<file path="src/rtl/handshake_rr_arbiter.sv">
// Round-robin arbiter merging INPUTS valid/ready requesters into one registered output beat buffer.
// Define HS_RR_ARB_FRAME_LOCK_EN to hold the grant on one requester until its last beat.
module handshake_rr_arbiter #(
  parameter int DATA_WIDTH = 2,
  parameter int INPUTS     = 3,
  localparam int SRC_W     = $clog2(INPUTS)
) (
  input  logic                         clk,
  input  logic                         rst,
  input  logic [INPUTS*DATA_WIDTH-1:0] din_data,
  input  logic [INPUTS-1:0]            din_last,
  input  logic [INPUTS-1:0]            din_vld,
  output logic [INPUTS-1:0]            din_rd,
  output logic [DATA_WIDTH-1:0]        dout_data,
  output logic                         dout_last,
  output logic [SRC_W-1:0]             dout_src,
  output logic                         dout_vld,
  input  logic                         dout_rd
);

  // Handshake: a beat moves on any rising edge where its valid and ready are both high;
  // valid never waits for ready, and a held beat stays stable until it is taken.

  logic [DATA_WIDTH-1:0] dout_data_q, dout_data_d;
  logic                  dout_last_q, dout_last_d;
  logic [SRC_W-1:0]      dout_src_q, dout_src_d;
  logic                  dout_vld_q, dout_vld_d;
  logic [SRC_W-1:0]      ptr_q, ptr_d;

  logic [INPUTS-1:0]     elig;
  logic [SRC_W-1:0]      cand;
  logic [SRC_W-1:0]      grant_idx;
  logic                  grant_any;
  logic                  load_en;
  logic                  take;

`ifdef HS_RR_ARB_FRAME_LOCK_EN
  typedef enum logic {S_IDLE, S_LOCKED} lock_state_e;
  lock_state_e      state_q, state_d;
  logic [SRC_W-1:0] lock_idx_q, lock_idx_d;

  // While a frame is open only its owner may be granted.
  always_comb begin
    elig = {INPUTS{1'b1}};
    if (state_q == S_LOCKED) elig = INPUTS'(1) << lock_idx_q;
  end

  always_comb begin
    state_d    = state_q;
    lock_idx_d = lock_idx_q;
    if (take) begin
      if (state_q == S_IDLE && !din_last[grant_idx]) begin
        state_d    = S_LOCKED;
        lock_idx_d = grant_idx;
      end else if (state_q == S_LOCKED && din_last[grant_idx]) begin
        state_d = S_IDLE;
      end
    end
  end

  always_ff @(posedge clk) begin
    if (rst) begin
      state_q    <= S_IDLE;
      lock_idx_q <= '0;
    end else begin
      state_q    <= state_d;
      lock_idx_q <= lock_idx_d;
    end
  end
`else
  assign elig = {INPUTS{1'b1}};
`endif

  // Scan starts one past the last winner and wraps modulo INPUTS.
  always_comb begin
    grant_any = 1'b0;
    grant_idx = '0;
    cand      = '0;
    for (int k = 1; k <= INPUTS; k++) begin
      cand = SRC_W'((int'(ptr_q) + k) % INPUTS);
      if (!grant_any && din_vld[cand] && elig[cand]) begin
        grant_any = 1'b1;
        grant_idx = cand;
      end
    end
  end

  assign load_en = !dout_vld_q || dout_rd;
  assign take    = grant_any && load_en && !rst;
  assign din_rd  = take ? (INPUTS'(1) << grant_idx) : '0;

  always_comb begin
    dout_data_d = dout_data_q;
    dout_last_d = dout_last_q;
    dout_src_d  = dout_src_q;
    dout_vld_d  = dout_vld_q;
    ptr_d       = ptr_q;
    if (take) begin
      dout_data_d = din_data[grant_idx*DATA_WIDTH +: DATA_WIDTH];
      dout_last_d = din_last[grant_idx];
      dout_src_d  = grant_idx;
      dout_vld_d  = 1'b1;
      ptr_d       = grant_idx;
    end else if (dout_rd) begin
      dout_vld_d = 1'b0;
    end
  end

  always_ff @(posedge clk) begin
    if (rst) begin
      dout_data_q <= '0;
      dout_last_q <= 1'b0;
      dout_src_q  <= '0;
      dout_vld_q  <= 1'b0;
      ptr_q       <= SRC_W'(INPUTS - 1);
    end else begin
      dout_data_q <= dout_data_d;
      dout_last_q <= dout_last_d;
      dout_src_q  <= dout_src_d;
      dout_vld_q  <= dout_vld_d;
      ptr_q       <= ptr_d;
    end
  end

  assign dout_data = dout_data_q;
  assign dout_last = dout_last_q;
  assign dout_src  = dout_src_q;
  assign dout_vld  = dout_vld_q;

endmodule

</file>
<file path="config.mk">
export PLATFORM = ihp-sg13g2
export DESIGN_NAME = handshake_rr_arbiter
export DESIGN_NICKNAME = d
export VERILOG_FILES = /design/src/rtl/handshake_rr_arbiter.sv
export SDC_FILE = /design/constraint.sdc
export NUM_CORES = 1
export LEC_CHECK = 0
export BUFFER_PORTS_ARGS = -buffer_cell sg13g2_buf_4
export CAP_MARGIN = 10
export CORE_AREA = 18 18 81 84
export DETAILED_ROUTE_END_ITERATION = 12
export DIE_AREA = 0 0 99 102
export PLACE_DENSITY_LB_ADDON = 0.25
export SKIP_CTS_REPAIR_TIMING = 1
export SLEW_MARGIN = 5
export SYNTH_ARGS = -nofsm -noshare
export SYNTH_HDL_FRONTEND = slang
export SYNTH_SLANG_ARGS = --single-unit
</file>
<file path="constraint.sdc">
create_clock -name clk -period 0.95 [get_ports clk]
set_input_delay 0.0475 -clock clk [delete_from_list [all_inputs] [get_ports clk]]
set_output_delay 0.0475 -clock clk [all_outputs]
set_load 0.005 [all_outputs]
</file>
<file path="ihp-sg13g2_excerpts/config.mk">
# From ihp-sg13g2/config.mk (excerpt)
# The design's config.mk overrides what is set with ?=.
export DONT_USE_CELLS += \
sg13g2_lgcp_1 \
sg13g2_sighold \
sg13g2_slgcp_1 \
sg13g2_dfrbp_2
export MIN_ROUTING_LAYER    ?= Metal2
export MAX_ROUTING_LAYER    ?= Metal5
</file>
<file path="ihp-sg13g2_excerpts/tech.lef">
# From ihp-sg13g2/lef/sg13g2_tech.lef (excerpt)
LAYER Metal1
  TYPE ROUTING ;
  DIRECTION HORIZONTAL ;
  PITCH 0.42 ;
  WIDTH 0.16 ;
END Metal1
LAYER Metal2
  TYPE ROUTING ;
  DIRECTION VERTICAL ;
  PITCH 0.48 ;
  WIDTH 0.20 ;
END Metal2
LAYER Metal3
  TYPE ROUTING ;
  DIRECTION HORIZONTAL ;
  PITCH 0.42 ;
  WIDTH 0.20 ;
END Metal3
LAYER Metal4
  TYPE ROUTING ;
  DIRECTION VERTICAL ;
  PITCH 0.48 ;
  WIDTH 0.20 ;
END Metal4
LAYER Metal5
  TYPE ROUTING ;
  DIRECTION HORIZONTAL ;
  PITCH 0.42 ;
  WIDTH 0.20 ;
END Metal5
# From ihp-sg13g2/lef/sg13g2_stdcell.lef (excerpt)
SITE CoreSite
  CLASS CORE ;
  SIZE 0.48 BY 3.78 ;
END CoreSite
</file>
<file path="ihp-sg13g2_excerpts/setRC.tcl">
# From ihp-sg13g2/setRC.tcl (excerpt)
# Resistance in kohm and capacitance in pF, per um of wire. Final timing uses extracted values instead.
set_layer_rc -layer Metal2 -resistance 2.53519E-03 -capacitance 1.69121E-04
set_layer_rc -layer Metal3 -resistance 1.54329E-03 -capacitance 1.82832E-04
set_layer_rc -layer Metal4 -resistance 6.31424E-04 -capacitance 1.66454E-04
set_layer_rc -layer Metal5 -resistance 6.84051E-04 -capacitance 8.57431E-05
set_wire_rc -signal -resistance 2.07259E-03 -capacitance 1.73072E-04
set_wire_rc -clock -resistance 2.48603E-03 -capacitance 1.44812E-04
</file>
<file path="ihp-sg13g2_excerpts/cells.lib">
/* An excerpt, not the whole library; the values are those that the flow read. Cells: for some kinds
   of gate, the type with the most instances after synthesis (run 1). It also covers part of the
   worst setup path after synthesis (run 1). Delay tables are given for some arcs of that path, cut
   to the rows and columns near its slews and loads. Of an arc's conditions, only those that set its
   delay on the path are kept. Other cells, attributes and tables are omitted. */
/* ihp-sg13g2/lib/sg13g2_stdcell_typ_1p20V_25C.lib */
library (sg13g2_stdcell_typ_1p20V_25C) {
  delay_model : table_lookup;
  capacitive_load_unit (1,pf);
  leakage_power_unit : "1pW";
  time_unit : "1ns";
  voltage_unit : "1V";
  input_threshold_pct_fall : 50;
  input_threshold_pct_rise : 50;
  nom_temperature : 25;
  nom_voltage : 1.2;
  output_threshold_pct_fall : 50;
  output_threshold_pct_rise : 50;
  slew_lower_threshold_pct_fall : 20;
  slew_lower_threshold_pct_rise : 20;
  slew_upper_threshold_pct_fall : 80;
  slew_upper_threshold_pct_rise : 80;
  operating_conditions (sg13g2_stdcell_typ_1p20V_25C) {
    process : 1;
    temperature : 25;
    voltage : 1.2;
  }
  lu_table_template (TIMING_DELAY_7x7ds1) {
    variable_1 : input_net_transition;
    variable_2 : total_output_net_capacitance;
  }
  cell (sg13g2_a221oi_1) {
    area : 14.5152;
    cell_leakage_power : 157.856;
    pin (Y) {
      direction : "output";
      function : "!((A1*A2)+(B1*B2)+C1)";
      max_capacitance : 0.3;
      timing () {
        related_pin : "A2";
        timing_sense : negative_unate;
        timing_type : combinational;
        when : "(A1 * B1 * !B2 * !C1)";
        cell_rise (TIMING_DELAY_7x7ds1) {
          index_1 ("0.0186, 0.0966");
          index_2 ("0.001, 0.0234, 0.039");
          values ( \
            "0.118621, 0.318279, 0.455509", \
            "0.148888, 0.349803, 0.48724" \
          );
        }
      }
    }
    pin (A1) {
      direction : "input";
      capacitance : 0.00296655;
    }
    pin (A2) {
      direction : "input";
      capacitance : 0.00300247;
    }
    pin (B1) {
      direction : "input";
      capacitance : 0.00292453;
    }
    pin (B2) {
      direction : "input";
      capacitance : 0.00302059;
    }
    pin (C1) {
      direction : "input";
      capacitance : 0.0028559;
    }
  }
  cell (sg13g2_and2_2) {
    area : 10.8864;
    pin (X) {
      direction : "output";
      function : "(A*B)";
      max_capacitance : 0.6;
      timing () {
        related_pin : "A";
        timing_sense : positive_unate;
        timing_type : combinational;
        cell_fall (TIMING_DELAY_7x7ds1) {
          index_1 ("0.0186, 0.0966, 0.174");
          index_2 ("0.001, 0.0468, 0.078");
          values ( \
            "0.0697202, 0.133796, 0.169138", \
            "0.107872, 0.173003, 0.208541", \
            "0.134047, 0.201221, 0.236696" \
          );
        }
      }
    }
    pin (A) {
      direction : "input";
      capacitance : 0.00253864;
    }
    pin (B) {
      direction : "input";
      capacitance : 0.00255322;
    }
  }
  cell (sg13g2_and3_1) {
    area : 12.7008;
    pin (X) {
      direction : "output";
      function : "(A*B*C)";
      max_capacitance : 0.3;
      timing () {
        related_pin : "C";
        timing_sense : positive_unate;
        timing_type : combinational;
        cell_rise (TIMING_DELAY_7x7ds1) {
          index_1 ("0.0186, 0.0966");
          index_2 ("0.001, 0.0234, 0.039");
          values ( \
            "0.102966, 0.178324, 0.22243", \
            "0.132, 0.208011, 0.252019" \
          );
        }
      }
    }
    pin (A) {
      direction : "input";
      capacitance : 0.00253572;
    }
    pin (B) {
      direction : "input";
      capacitance : 0.00251441;
    }
    pin (C) {
      direction : "input";
      capacitance : 0.00252248;
    }
  }
  cell (sg13g2_dfrbpq_1) {
    area : 48.9888;
    cell_leakage_power : 510.516;
    pin (Q) {
      direction : "output";
      function : "IQ";
      max_capacitance : 0.3;
      timing () {
        related_pin : "CLK";
        timing_sense : non_unate;
        timing_type : rising_edge;
        cell_fall (TIMING_DELAY_7x7ds1) {
          index_1 ("0.0186, 0.0966");
          index_2 ("0.0234, 0.039");
          values ( \
            "0.209118, 0.243731", \
            "0.246853, 0.281603" \
          );
        }
      }
    }
    pin (CLK) {
      direction : "input";
      capacitance : 0.00276968;
    }
    pin (D) {
      direction : "input";
      capacitance : 0.00141962;
    }
    pin (RESET_B) {
      direction : "input";
      capacitance : 0.00508666;
    }
    ff (IQ,IQN) {
      clear : "RESET_B'";
      clocked_on : "CLK";
      next_state : "D";
    }
  }
  cell (sg13g2_nand2b_1) {
    area : 9.072;
    cell_leakage_power : 128.618;
    pin (Y) {
      direction : "output";
      function : "!(!A_N*B)";
      max_capacitance : 0.3;
    }
    pin (A_N) {
      direction : "input";
      capacitance : 0.00224218;
    }
    pin (B) {
      direction : "input";
      capacitance : 0.00302537;
    }
  }
  cell (sg13g2_o21ai_1) {
    area : 9.072;
    cell_leakage_power : 126.64;
    pin (Y) {
      direction : "output";
      function : "!((A1+A2)*B1)";
      max_capacitance : 0.3;
    }
    pin (A1) {
      direction : "input";
      capacitance : 0.00337155;
    }
    pin (A2) {
      direction : "input";
      capacitance : 0.0033406;
    }
    pin (B1) {
      direction : "input";
      capacitance : 0.00320963;
    }
  }
  cell (sg13g2_or3_1) {
    area : 12.7008;
    pin (X) {
      direction : "output";
      function : "(A+B+C)";
      max_capacitance : 0.3;
      timing () {
        related_pin : "C";
        timing_sense : positive_unate;
        timing_type : combinational;
        cell_rise (TIMING_DELAY_7x7ds1) {
          index_1 ("0.174, 0.3294");
          index_2 ("0.001, 0.0234");
          values ( \
            "0.11542, 0.183625", \
            "0.147481, 0.219189" \
          );
        }
      }
    }
    pin (A) {
      direction : "input";
      capacitance : 0.00259423;
    }
    pin (B) {
      direction : "input";
      capacitance : 0.00252763;
    }
    pin (C) {
      direction : "input";
      capacitance : 0.00240308;
    }
  }
}
</file>
* Word level (Yosys, flattened, before mapping)
Cells that the tools add are included.
** Cells by class
- Add/subtract/negate cells :: 3
- Reduce and logical (&&, ||, !) cells :: 13
- Mux-type cells :: 23
- Divide/modulo/power cells :: 3
- $lt $le $gt $ge :: 4
- Shifts and indexed selects :: 2
** Operators by type and width (count)
- 32-bit by 3-bit remainder unit with 32-bit output, second input constant :: 3
- 1-bit binary-select mux with 2-bit select :: 7
- 2-bit by 3-bit < comparator with 1-bit output, second input constant :: 4
- 1-bit 2-to-1 mux :: 12
- 1-bit logical AND :: 7
- 2-bit by 2-bit adder with 3-bit output, second input constant :: 2
- 2-bit 2-to-1 mux :: 3
- 6-bit by 4-bit variable part select with 2-bit output :: 1
- 1-bit zero test :: 4
- 2-bit by 1-bit adder with 3-bit output, second input constant :: 1
- 3-bit 2-to-1 mux :: 1
- 1-bit by 2-bit << shifter with 3-bit output, first input constant :: 1
- 2-bit nonzero test :: 1
- 1-bit logical OR :: 1
** Word-level totals
- Output and inout bits :: 9
- Register bits after elaboration :: 8
- Input bits :: 15

* Depth between registers and ports, before layout
Gate-level depths: netlist (run 1).
- Depth after elaboration :: 17
- Mapped depth :: 5
- Gate-level depth less buffers :: 4

* Least setup slack after synthesis (run 1)
No wires, ideal clock.
- Path kind :: register to register
- From :: register ptr_q[1]
- To :: register dout_data_q[0], in the netlist dout_data[0]
- Slack :: 0.068 ns
- Stages on the path, launching flop included :: 5
- Arrival :: 0.764 ns
- Buffers on the path :: 0
- Cell sequence :: dfrbpq_1 and2_2 a221oi_1 or3_1 and3_1
** Between the ends
- Cells in the longest elaborated chain, start to end :: 16
** RTL lines
- start: declaration :: line 28 : logic [SRC_W-1:0] ptr_q, ptr_d;
- start signal: assignment :: line 115 : ptr_q <= SRC_W'(INPUTS - 1);
- start signal: assignment :: line 121 : ptr_q <= ptr_d;
- parallel branches: the longest is 16 deep, another holds 32-bit by 3-bit remainder unit with 32-bit output
- end signal: assignment :: line 117 : dout_data_q <= dout_data_d;
- end: declaration :: line 24 : logic [DATA_WIDTH-1:0] dout_data_q, dout_data_d;
Parallel ways; which one is timed is not known. The select of a mux whose other input is x is not followed.
A chain may end at the register's enable or synchronous reset.

* Worst setup path after layout (run 1)
- From :: register ptr_q[1]
- To :: output din_rd[2]
** Between the ends
- Cells in the longest elaborated chain, start to end :: 17
** RTL lines
- 2-bit by 1-bit adder with 3-bit output :: line 80 : cand = SRC_W'((int'(ptr_q) + k) % INPUTS);
- 32-bit by 3-bit remainder unit with 32-bit output :: line 80
- 1-bit binary-select mux with 2-bit select :: line 81 : if (!grant_any && din_vld[cand] && elig[cand]) begin
- 1-bit 2-to-1 mux (not written as such) :: line 81
- 1-bit logical AND :: line 81
- 1-bit 2-to-1 mux :: line 81
- 1-bit zero test :: line 81
- 1-bit logical AND (2 in a row) :: line 81
- 1-bit 2-to-1 mux :: line 81
- 1-bit zero test :: line 81
- 1-bit logical AND (2 in a row) :: line 81
- 1-bit 2-to-1 mux :: line 81
- 1-bit logical AND (2 in a row) :: line 89 : assign take = grant_any && load_en && !rst;
- 3-bit 2-to-1 mux (*) :: line 90 : assign din_rd = take ? (INPUTS'(1) << grant_idx) : '0;
- end: declaration :: line 13 : output logic [INPUTS-1:0] din_rd,
Every way passes the cells marked *; elsewhere a longest branch is shown, timed or not. The select of a mux whose other input is x is not followed.

* Cells and area after synthesis (run 1), for the excerpt's cell types
** Instances and area
- dfrbpq_1 :: count 7, total area 342.9 µm²
- a221oi_1 :: count 7, total area 101.6 µm²
- nand2b_1 :: count 7, total area 63.5 µm²
- o21ai_1 :: count 7, total area 63.5 µm²
- or3_1 :: count 4, total area 50.8 µm²
- and3_1 :: count 3, total area 38.1 µm²
- and2_2 :: count 1, total area 10.9 µm²
- types not in the excerpt (14) :: count 30, total area 270.3 µm²
- total :: count 66, total area 941.6 µm²

* Slew, load and delay along the worst setup path after synthesis (run 1)
No wires, ideal clock.
** Start of the path
- Path kind :: register to register
- Launch clock arrival :: 0.0000 ns
** Arcs
- dfrbpq_1 :: pins CLK to Q, edges rise to fall, input transition 0.0000 ns, fanout 8, load capacitance 0.0235 pF, arc delay 0.2003 ns
- and2_2 :: pins A to X, edges fall to fall, input transition 0.0790 ns, fanout 5, load capacitance 0.0146 pF, arc delay 0.1186 ns
- a221oi_1 :: pins A2 to Y, edges fall to rise, input transition 0.0390 ns, fanout 4, load capacitance 0.0105 pF, arc delay 0.2113 ns
- or3_1 :: pins C to X, edges rise to rise, input transition 0.1999 ns, fanout 1, load capacitance 0.0026 pF, arc delay 0.1256 ns
- and3_1 :: pins C to X, edges rise to rise, input transition 0.0289 ns, fanout 1, load capacitance 0.0014 pF, arc delay 0.1082 ns
** At the end point
- Arrival :: 0.7640 ns
- Required time :: 0.8320 ns
- Slack :: 0.0680 ns

==> run metrics, run 1 <==
Pint 0.000619 W; Leak Pwr 165 nW; Sw Ratio 0.215; CP arrival 0.88 ns; Worst Skew 0.00511 ns; Yosys top cell by area dfrbpq_1; # H-tree levels 1; Vias/cell 5.21; Nets 128; area delta synth->final 58.8%; post-synthesis sequential area ratio 0.364; crit path time final 0.923 ns; CP required 0.90 ns; Power Density 528 mW/mm^2; first-pass GRT wire length 3560 um; max-fanout violation count 0; warnings from Yosys 1; Hold Vio Cnt, Final 0; Die Area 0.0101 mm^2; initial DRC count 78; placed cells 99; CP startpoint kind register; Longest Clk Path Bufs 2; DR pass1 iterations 4; CTS tree done; sequential share of power 0.562; Final Wtd Congestion 0.494; die height 102 um; RSZ-0062 raised after global routing true; residual DRC count 0; routed length on Metal4 88 um; ys flop type dfrbpq_1; Port Buf Inserts 23; gr usage total 0.0330; antenna diode count 0; R2R setup slack 0.04 ns; Distinct cells, synth 21; Wirelength per Cell 21.6 um; combinational share of power 0.261; Metal3 WL post-DR 890 um; Synth top area share 0.364; wire length on Metal2 1440 um; dpl hpwl 1820 um; ranking of synthesized cells by area dfrbpq_1, a221oi_1, nand2b_1; Total Power 0.000789 W; Hold Crit Class in2reg; die extent in x 99 um; fin. max-slew vios 0; Post-Syn Instances 66; syn avg cell area 14.3 um^2; synthesis-stage register bit count 7; CTS sink cnt 7; status complete, no violations; tap cells 0; post-synthesis cell area 942 um^2; grt total ovfl 0; Max Fclk 1080 MHz; final worst-path cycle share 0.972; Slew HR 0.926; crit path kind reg2out; power share of the clock group 0.178; share of cells above drive strength 1 0.366; CTS buffer count 3; worst-skew pair later-pin latency 0.15 ns; vias in the first global route 576; NetSw 0.000170 W; Non-Filler Instances 112; largest net degree at the start of global routing 9; Max Cap Viol 0; peak supply drop 0.00356 V; DR vias 583; worst-margin pin slew 0.185 ns; Total Wirelength 2420 um; # IOs 24; crit-path max FO 5; crit end category output pin; Clock transition at path regs 0.05 ns; remaining antenna violation count 0; Final setup viols 0; effective utilization at floorplan 0.235; core region area 0.00401 mm^2; # rows 17; initial antenna violation count 0; Highest Signal Layer Metal4; CTS root buf buf_2
==> final timing paths <==
path                                                  end                      from  cells past startpoint
worst max-delay path                            din_rd[2]     ptr_q[1]$_SDFFE_PP1P_                      5
worst min-delay path                dout_vld$_SDFFE_PP0P_                       rst                      2
worst max register to register  dout_data[0]$_SDFFE_PP0P_     ptr_q[1]$_SDFFE_PP1P_                      5
worst min register to register   dout_src[1]$_SDFFE_PP0P_  dout_src[1]$_SDFFE_PP0P_                      2
==> cells in the mapped netlist, types with 2 or more instances <==
| cell | n |
|---|---|
| a221oi_1 | 7 |
| dfrbpq_1 | 7 |
| nand2b_1 | 7 |
| o21ai_1 | 7 |
| inv_1 | 6 |
| or3_1 | 4 |
| a21oi_1 | 3 |
| and3_1 | 3 |
| nand2_1 | 3 |
| nor2b_1 | 3 |
| a22oi_1 | 2 |
| buf_4 | 2 |
| nand3_1 | 2 |
| nor2_1 | 2 |
| nor3_2 | 2 |
==> power by group through the flow <==
stage / registers [W] / clock network [W] / logic [W]
global route: 0.000445 / 0.000162 / 0.000230
global placement: 0.000444 / 0 / 0.000177
detailed placement: 0.000445 / 0 / 0.000177
floorplan: 0.000445 / 0 / 0.0000828
finish: 0.000443 / 0.000140 / 0.000206
CTS: 0.000439 / 0.000143 / 0.000178
==> final cells by class <==
class | count | area [um^2]
Multi-Input combinational cell | 48 | 526
Tie cell | 7 | 50.8
Clock inverter | 1 | 5.44
Fill cell | 276 | 2510
Timing Repair Buffer | 40 | 501
Inverter | 6 | 36.3
Sequential cell | 7 | 348
Clock buffer | 3 | 27.2
==> critical path, cell delays in order, from the launching register on <==
cell and delay, ns:
dfrbpq_2 0.21, a21o_1 0.15, a22oi_1 0.08, nand3_1 0.15, inv_2 0.06, buf_8 0.07
==> layer usage <==
| metal | global-route usage | up-vias |
|---|---|---|
| Metal1 | - | 326 |
| Metal2 | 0.0893 | 243 |
| Metal3 | 0.0468 | 14 |
| Metal4 | 0 | 0 |
| Metal5 | 0 | - |
==> state kept, by name, summed over array words and instances (netlist names) <==
| signal | flops |
|---|---|
| dout_data | 2 |
| dout_last | 1 |
| dout_src | 2 |
| dout_vld | 1 |
| ptr_q | 1 |
==> layout by cell type (no fill, tap or decap) <==
master / count
or3_2: 1
buf_8: 3
o21ai_1: 7
nor3_2: 2
nand3_1: 2
a22oi_1: 2
nor2_1: 1
inv_1: 5
buf_4: 22
nor2b_2: 2
or3_1: 3
and2_2: 1
dfrbpq_1: 4
nand2_1: 3
a221oi_1: 7
nor2_2: 1
or2_1: 1
a21oi_1: 3
nand2b_1: 7
inv_2: 2
dfrbpq_2: 3
a21o_1: 1
buf_2: 4
nor2b_1: 1
buf_1: 14
tiehi: 7
and3_1: 3
==> cells by family after synthesis <==
group	count (synthesis)	synth area share
and+or+nand+nor	28	0.304
AOI/OAI and AO/OA	20	0.241
buffers and inverters	10	0.0829
DFF	7	0.364
other	1	0.00771
==> through the flow <==
stage	util	cell area, um^2	hold WS [ns]	TNS (ns)	setup slack (ns)
2_1_floorplan	-	985	0.167	0	0.0681
3_3_place_gp	0.332	1330	0.196	0	0.0379
3_5_place_dp	0.332	1330	0.198	0	0.0332
4_1_cts	0.340	1360	0.0293	-0.124	-0.0646
5_1_grt	0.373	1500	0.0232	-0.190	-0.0813
6_report	0.373	1500	0.0297	0	0.0269
Power figures use the tool's default switching activity.
==> run 2: changes to the inputs <==
--- a/config.mk
+++ b/config.mk
@@ -7,6 +7,8 @@
 export LEC_CHECK = 0
 export BUFFER_PORTS_ARGS = -buffer_cell sg13g2_buf_4
 export CAP_MARGIN = 10
+export CELL_PAD_IN_SITES_DETAIL_PLACEMENT = 1
+export CELL_PAD_IN_SITES_GLOBAL_PLACEMENT = 2
 export CORE_AREA = 18 18 81 84
 export DETAILED_ROUTE_END_ITERATION = 12
 export DIE_AREA = 0 0 99 102
==> run 2 against run 1 <==
  * Sequential cell count did not move
  * Worst hold slack got worse by 0.0070 ns
  * Combinational power grew 9.7%
  * Clock skew shrank 0.0050 ns
  * Worst setup slack lost 0.090 ns
  * Critical endpoint is now dout_data[0]$_SDFFE_PP0P_
  * Die area did not move
  * Non-clock buffer count rose by 3
  * The flow now finishes with violations (setup timing)
  * Final cell count up 2.7%
  * Largest power group unchanged
  * Sequential power hardly changed
  * Routed wire length up 11%
  * Clock power rose by 9%
==> run metrics, run 2 (same netlist as run 1, synthesis figures left out) <==
worst-margin pin slew 0.154 ns (-0.0307 ns); Hold Vio Cnt, Final 0 (unchanged); initial DRC count 43 (-45%); crit-path max FO 4 (-1); Port Buf Inserts 23 (unchanged); Total Wirelength 2690 um (+11%); Power Density 536 mW/mm^2 (+1.6%); routed length on Metal4 33 um (-63%); Total Power 0.000820 W (+4.0%); CP required 1.00 ns (+0.10 ns); core region area 0.00401 mm^2 (unchanged); Worst Skew 0.000106 ns (-0.00501 ns); CTS tree done; worst-skew pair later-pin latency 0.16 ns (about the same); DR pass1 iterations 4 (unchanged); Final WS setup -0.0627 ns (-0.0896 ns); crit path kind reg2reg; gr usage total 0.0368 (+0.00386); Non-Filler Instances 115 (+2.7%); Buf/Inv on CP 3 (+1); Crit path top cell by count buf_2; R2R setup slack -0.06 ns (-0.10 ns); Leak Pwr 153 nW (-7.0%); most common cell after layout, fill and taps aside buf_4; first-pass GRT wire length 3920 um (+10%); max-fanout violation count 0 (unchanged); # IOs 24 (unchanged); CTS sink cnt 7 (unchanged); effective utilization at floorplan 0.235 (unchanged); Longest Clk Path Bufs 2 (unchanged); initial antenna violation count 0 (unchanged); CP arrival 1.07 ns (+0.19 ns); Max Cap Viol 0 (unchanged); remaining antenna violation count 0 (unchanged); residual DRC count 0 (unchanged); Filler Cell Count 303 (+9.8%); dpl hpwl 2020 um (+11%); failing checks setup timing; # H-tree levels 1 (unchanged); Slowest-stage cell, CP dfrbpq_2; Metal3 WL post-DR 1070 um (+20%); final worst-path cycle share 1.07 (+0.0943); placed cells 99 (unchanged); Nets 131 (+2.3%); # rows 17 (unchanged); slowest stage delay, CP 0.21 ns (about the same); vias in the first global route 630 (+9.4%); GR Layer Usage Metal3 0.0535 (+0.00669); Max Fclk 987 MHz (-8.8%); Hold Crit Class in2reg; most frequent cells in the layout buf_4, buf_1; antenna diode count 0 (unchanged); Wirelength per Cell 23.3 um (+8.0%); critical path's top delay family buffers and inverters; die extent in x 99 um (unchanged); fin. max-slew vios 0 (unchanged); Vias/cell 5.18 (-0.44%); grt total ovfl 0 (unchanged); Final Wtd Congestion 0.488 (-1.2%); Metal2 Use GR 0.0983 (+0.00893); crit end category register; CTS buffer count 3 (unchanged); status complete, but fails checks; RSZ-0062 raised after global routing true; largest net degree at the start of global routing 9 (unchanged); tap cells 0 (unchanged); Slew HR 0.939 (+0.0122); CP Cell Sequence buf_2, nor2b_2, a221oi_1, buf_2, buf_1, or3_1, and3_1; area delta synth->final 62.4%; CP startpoint kind register; GR peak layer Metal2; share of cells above drive strength 1 0.374 (+0.00784); dpl ws -0.0466 ns (-0.0798 ns); wire length on Metal2 1580 um (+9.3%); CTS root buf buf_2; die height 102 um (unchanged); Die Area 0.0101 mm^2 (unchanged); Clock transition at path regs 0.05 ns (about the same); DR vias 596 (+2.2%); Final setup viols 5 (+5); peak supply drop 0.00383 V (+7.6%); routing usage on Metal4 0 (unchanged); crit path time final 1.01 ns (+0.0896 ns)
-- run 2: worst paths after layout --
check,from,end,cells past startpoint
worst min register to register,dout_src[1]$_SDFFE_PP0P_,dout_src[1]$_SDFFE_PP0P_,2
worst max register to register,ptr_q[1]$_SDFFE_PP1P_,dout_data[0]$_SDFFE_PP0P_,7
worst max-delay path,ptr_q[1]$_SDFFE_PP1P_,dout_data[0]$_SDFFE_PP0P_,7
worst min-delay path,rst,dout_vld$_SDFFE_PP0P_,2
-- run 2: per-layer routing --
layer,vias up,part of all wire
Metal3,7,0.40
Metal1,331,-
Metal5,-,0
Metal2,258,0.59
Metal4,0,0.012
-- run 2: layout make-up --
class                   instances  area (um^2)  area share
clock inverters                 1         5.44     0.00356
inverters                       6         32.7      0.0214
repair buffers                 43          535       0.350
flip-flops and latches          7          347       0.227
clock buffers                   3         27.2      0.0178
tie cells                       7         50.8      0.0332
multi-input cells              48          532       0.348
-- run 2: metrics by stage --
| stage | area [um^2] | setup TNS [ns] | hold slack (ns) | utilization |
|---|---|---|---|---|
| 6_report | 1530 | -0.177 | 0.0226 | 0.381 |
| 3_5_place_dp | 1330 | -0.110 | 0.200 | 0.333 |
| 5_1_grt | 1530 | -0.615 | 0.0161 | 0.381 |
| 2_1_floorplan | 985 | 0 | 0.167 | - |
| 3_3_place_gp | 1330 | -0.192 | 0.197 | 0.333 |
| 4_1_cts | 1370 | -0.412 | 0.0233 | 0.341 |
-- run 2: report_power, final --
part	internal (W)	switching [W]	total, W
logic	0.000134	0.0000911	0.000226
clock network	0.0000659	0.0000868	0.000153
registers	0.000431	0.0000113	0.000442
==> run 3: changes to the inputs <==
--- a/config.mk
+++ b/config.mk
@@ -5,6 +5,7 @@
 export SDC_FILE = /design/constraint.sdc
 export NUM_CORES = 1
 export LEC_CHECK = 0
+export ABC_AREA = 0
 export BUFFER_PORTS_ARGS = -buffer_cell sg13g2_buf_4
 export CAP_MARGIN = 10
 export CELL_PAD_IN_SITES_DETAIL_PLACEMENT = 1
==> constraint.sdc (replaced) <==
create_clock -name clk -period 1.2 [get_ports clk]
set_input_delay 0.06 -clock clk [delete_from_list [all_inputs] [get_ports clk]]
set_output_delay 0.06 -clock clk [all_outputs]
set_load 0.005 [all_outputs]
==> run 3 against run 2 <==
  * The flow now finishes without violations
  * Worst hold slack better by 0.021 ns
  * Non-clock buffer count down 14
  * Final cell count down 12%
  * Die area unchanged
  * Sequential cell count unchanged
  * Global-route usage up 0.14 points
  * First-iteration DRC count down 53%
  * Count of clock-buffer cells in the layout unchanged
  * Largest power group unchanged
==> run metrics, run 3 (same netlist as run 1, synthesis figures left out) <==
Total Wirelength 2480 um (-7.5%); effective utilization at floorplan 0.235 (unchanged); crit path kind reg2out; gr usage total 0.0382 (+0.00136); placed cells 96 (-3.0%); Final setup viols 0 (-5); CTS tree done; critical path's top delay family simple AND/OR/NAND/NOR gates; RSZ-0062 raised after global routing false; worst reg2reg startpoint dout_src[0]$_SDFFE_PP0P_; worst-margin pin slew 0.179 ns (+0.0255 ns); Hold Crit Class in2reg; Die Area 0.0101 mm^2 (unchanged); Final Wtd Congestion 0.480 (-1.7%); Worst Skew 0.00491 ns (+0.00480 ns); tap cells 0 (unchanged); remaining antenna violation count 0 (unchanged); Total Power 0.000601 W (-27%); CTS root buf buf_2; vias in the first global route 623 (-1.1%); HP Start rst; crit-path max FO 5 (+1); Final TNS setup 0 ns (+0.177 ns); Metal2 Use GR 0.105 (+0.00658); Wirelength per Cell 24.6 um (+5.3%); GR peak layer Metal2; crit path time final 1.06 ns; worst-skew pair later-pin latency 0.16 ns (about the same); CP arrival 1.00 ns (-0.07 ns); # IOs 24 (unchanged); Hold Vio Cnt, Final 0 (unchanged); CTS sink cnt 7 (unchanged); final worst-path cycle share 0.885; CTS buffer count 3 (unchanged); Slew HR 0.928 (-0.0102); crit end category output pin; # H-tree levels 1 (unchanged); status complete, no violations; Final WS setup 0.137 ns (+0.200 ns); routing usage on Metal4 0.00235 (+0.00235); residual DRC count 0 (unchanged); Clock transition at path regs 0.05 ns (about the same); Port Buf Inserts 23 (unchanged); largest net degree at the start of global routing 9 (unchanged); Max Fclk 941 MHz; Longest Clk Path Bufs 2 (unchanged); DR vias 561 (-5.9%); Vias/cell 5.55 (+7.2%); Slowest-stage cell, CP dfrbpq_1; die height 102 um (unchanged); peak supply drop 0.00368 V (-3.8%); share of cells above drive strength 1 0.297 (-0.0769); slowest stage delay, CP 0.23 ns (+0.02 ns); Max Cap Viol 0 (unchanged); initial antenna violation count 0 (unchanged); initial DRC count 20 (-53%); dpl ws 0.176 ns (+0.222 ns); die extent in x 99 um (unchanged); hold path cells 2 (unchanged); # rows 17 (unchanged); Non-Filler Instances 101 (-12%); first-pass GRT wire length 4090 um (+4.2%); Power Density 445 mW/mm^2 (-17%); antenna diode count 0 (unchanged); Buf/Inv on CP 2 (-1); CP required 1.14 ns (+0.14 ns); grt total ovfl 0 (unchanged); R2R setup slack 0.21 ns (+0.27 ns); Leak Pwr 162 nW (+5.6%); Metal3 WL post-DR 967 um (-9.8%); routed length on Metal4 60 um (+82%); Nets 117 (-11%); area delta synth->final 43.5%; dpl hpwl 2110 um (+4.4%); core region area 0.00401 mm^2 (unchanged); Worst R2R Path Depth 5 (-2); max-fanout violation count 0 (unchanged); CP startpoint kind register; wire length on Metal2 1460 um (-7.8%); DR pass1 iterations 4 (unchanged); CP Cell Sequence nor2b_1, a221oi_1, buf_2, nor2_1, buf_4; hold endpoint dout_src[1]$_SDFFE_PP0P_; most common cell after layout, fill and taps aside buf_4; GR Layer Usage Metal3 0.0513 (-0.00223); r2r endpoint dout_data[0]$_SDFFE_PP0P_; fin. max-slew vios 0 (unchanged)
-- run 3: cell count changes in the layout (fill, tap and decap cells not counted), sizes merged --
cell  change
buf      -14
-- run 3: cell type report --
cell class / instances / area, um^2
inverter: 6 / 32.7
timing repair buffer: 29 / 379
fill: 310 / 2660
tie: 7 / 50.8
clock buffer: 3 / 27.2
multi-input combinational: 48 / 513
sequential: 7 / 343
clock inverter: 1 / 5.44
-- run 3: per-layer routing --
metal,part of all wire,vias up
Metal1,-,303
Metal3,0.39,8
Metal5,0,-
Metal4,0.024,0
Metal2,0.59,250
-- run 3: how the worst max path moves through the flow --
stage                                   startpoint                   endpoint  slack [ns]  depth (start not counted)
after floorplan              ptr_q[1]$_SDFFE_PP1P_  dout_data[0]$_SDFFE_PP0P_        0.32                          4
after global placement       ptr_q[1]$_SDFFE_PP1P_  dout_data[1]$_SDFFE_PP0P_        0.21                          4
after detailed placement     ptr_q[1]$_SDFFE_PP1P_  dout_data[1]$_SDFFE_PP0P_        0.18                          4
after CTS                    ptr_q[1]$_SDFFE_PP1P_                  din_rd[0]        0.12                          4
after global routing         ptr_q[1]$_SDFFE_PP1P_                  din_rd[0]        0.01                          5
final                     dout_src[0]$_SDFFE_PP0P_                  din_rd[0]        0.14                          5
-- run 3: metrics by stage --
step | cell area, um^2 | hold slack, ns | utilization
final | 1350 | 0.0432 | 0.337
after global routing | 1350 | 0.0313 | 0.337
after CTS | 1340 | 0.0368 | 0.335
after detailed placement | 1310 | 0.219 | 0.327
after global placement | 1310 | 0.216 | 0.327
after floorplan | 985 | 0.180 | -
-- run 3: power breakdown --
group | internal, W | total [W] | switching, W
combinational | 0.0000786 | 0.000137 | 0.0000581
sequential | 0.000339 | 0.000351 | 0.0000121
clock | 0.0000520 | 0.000113 | 0.0000609
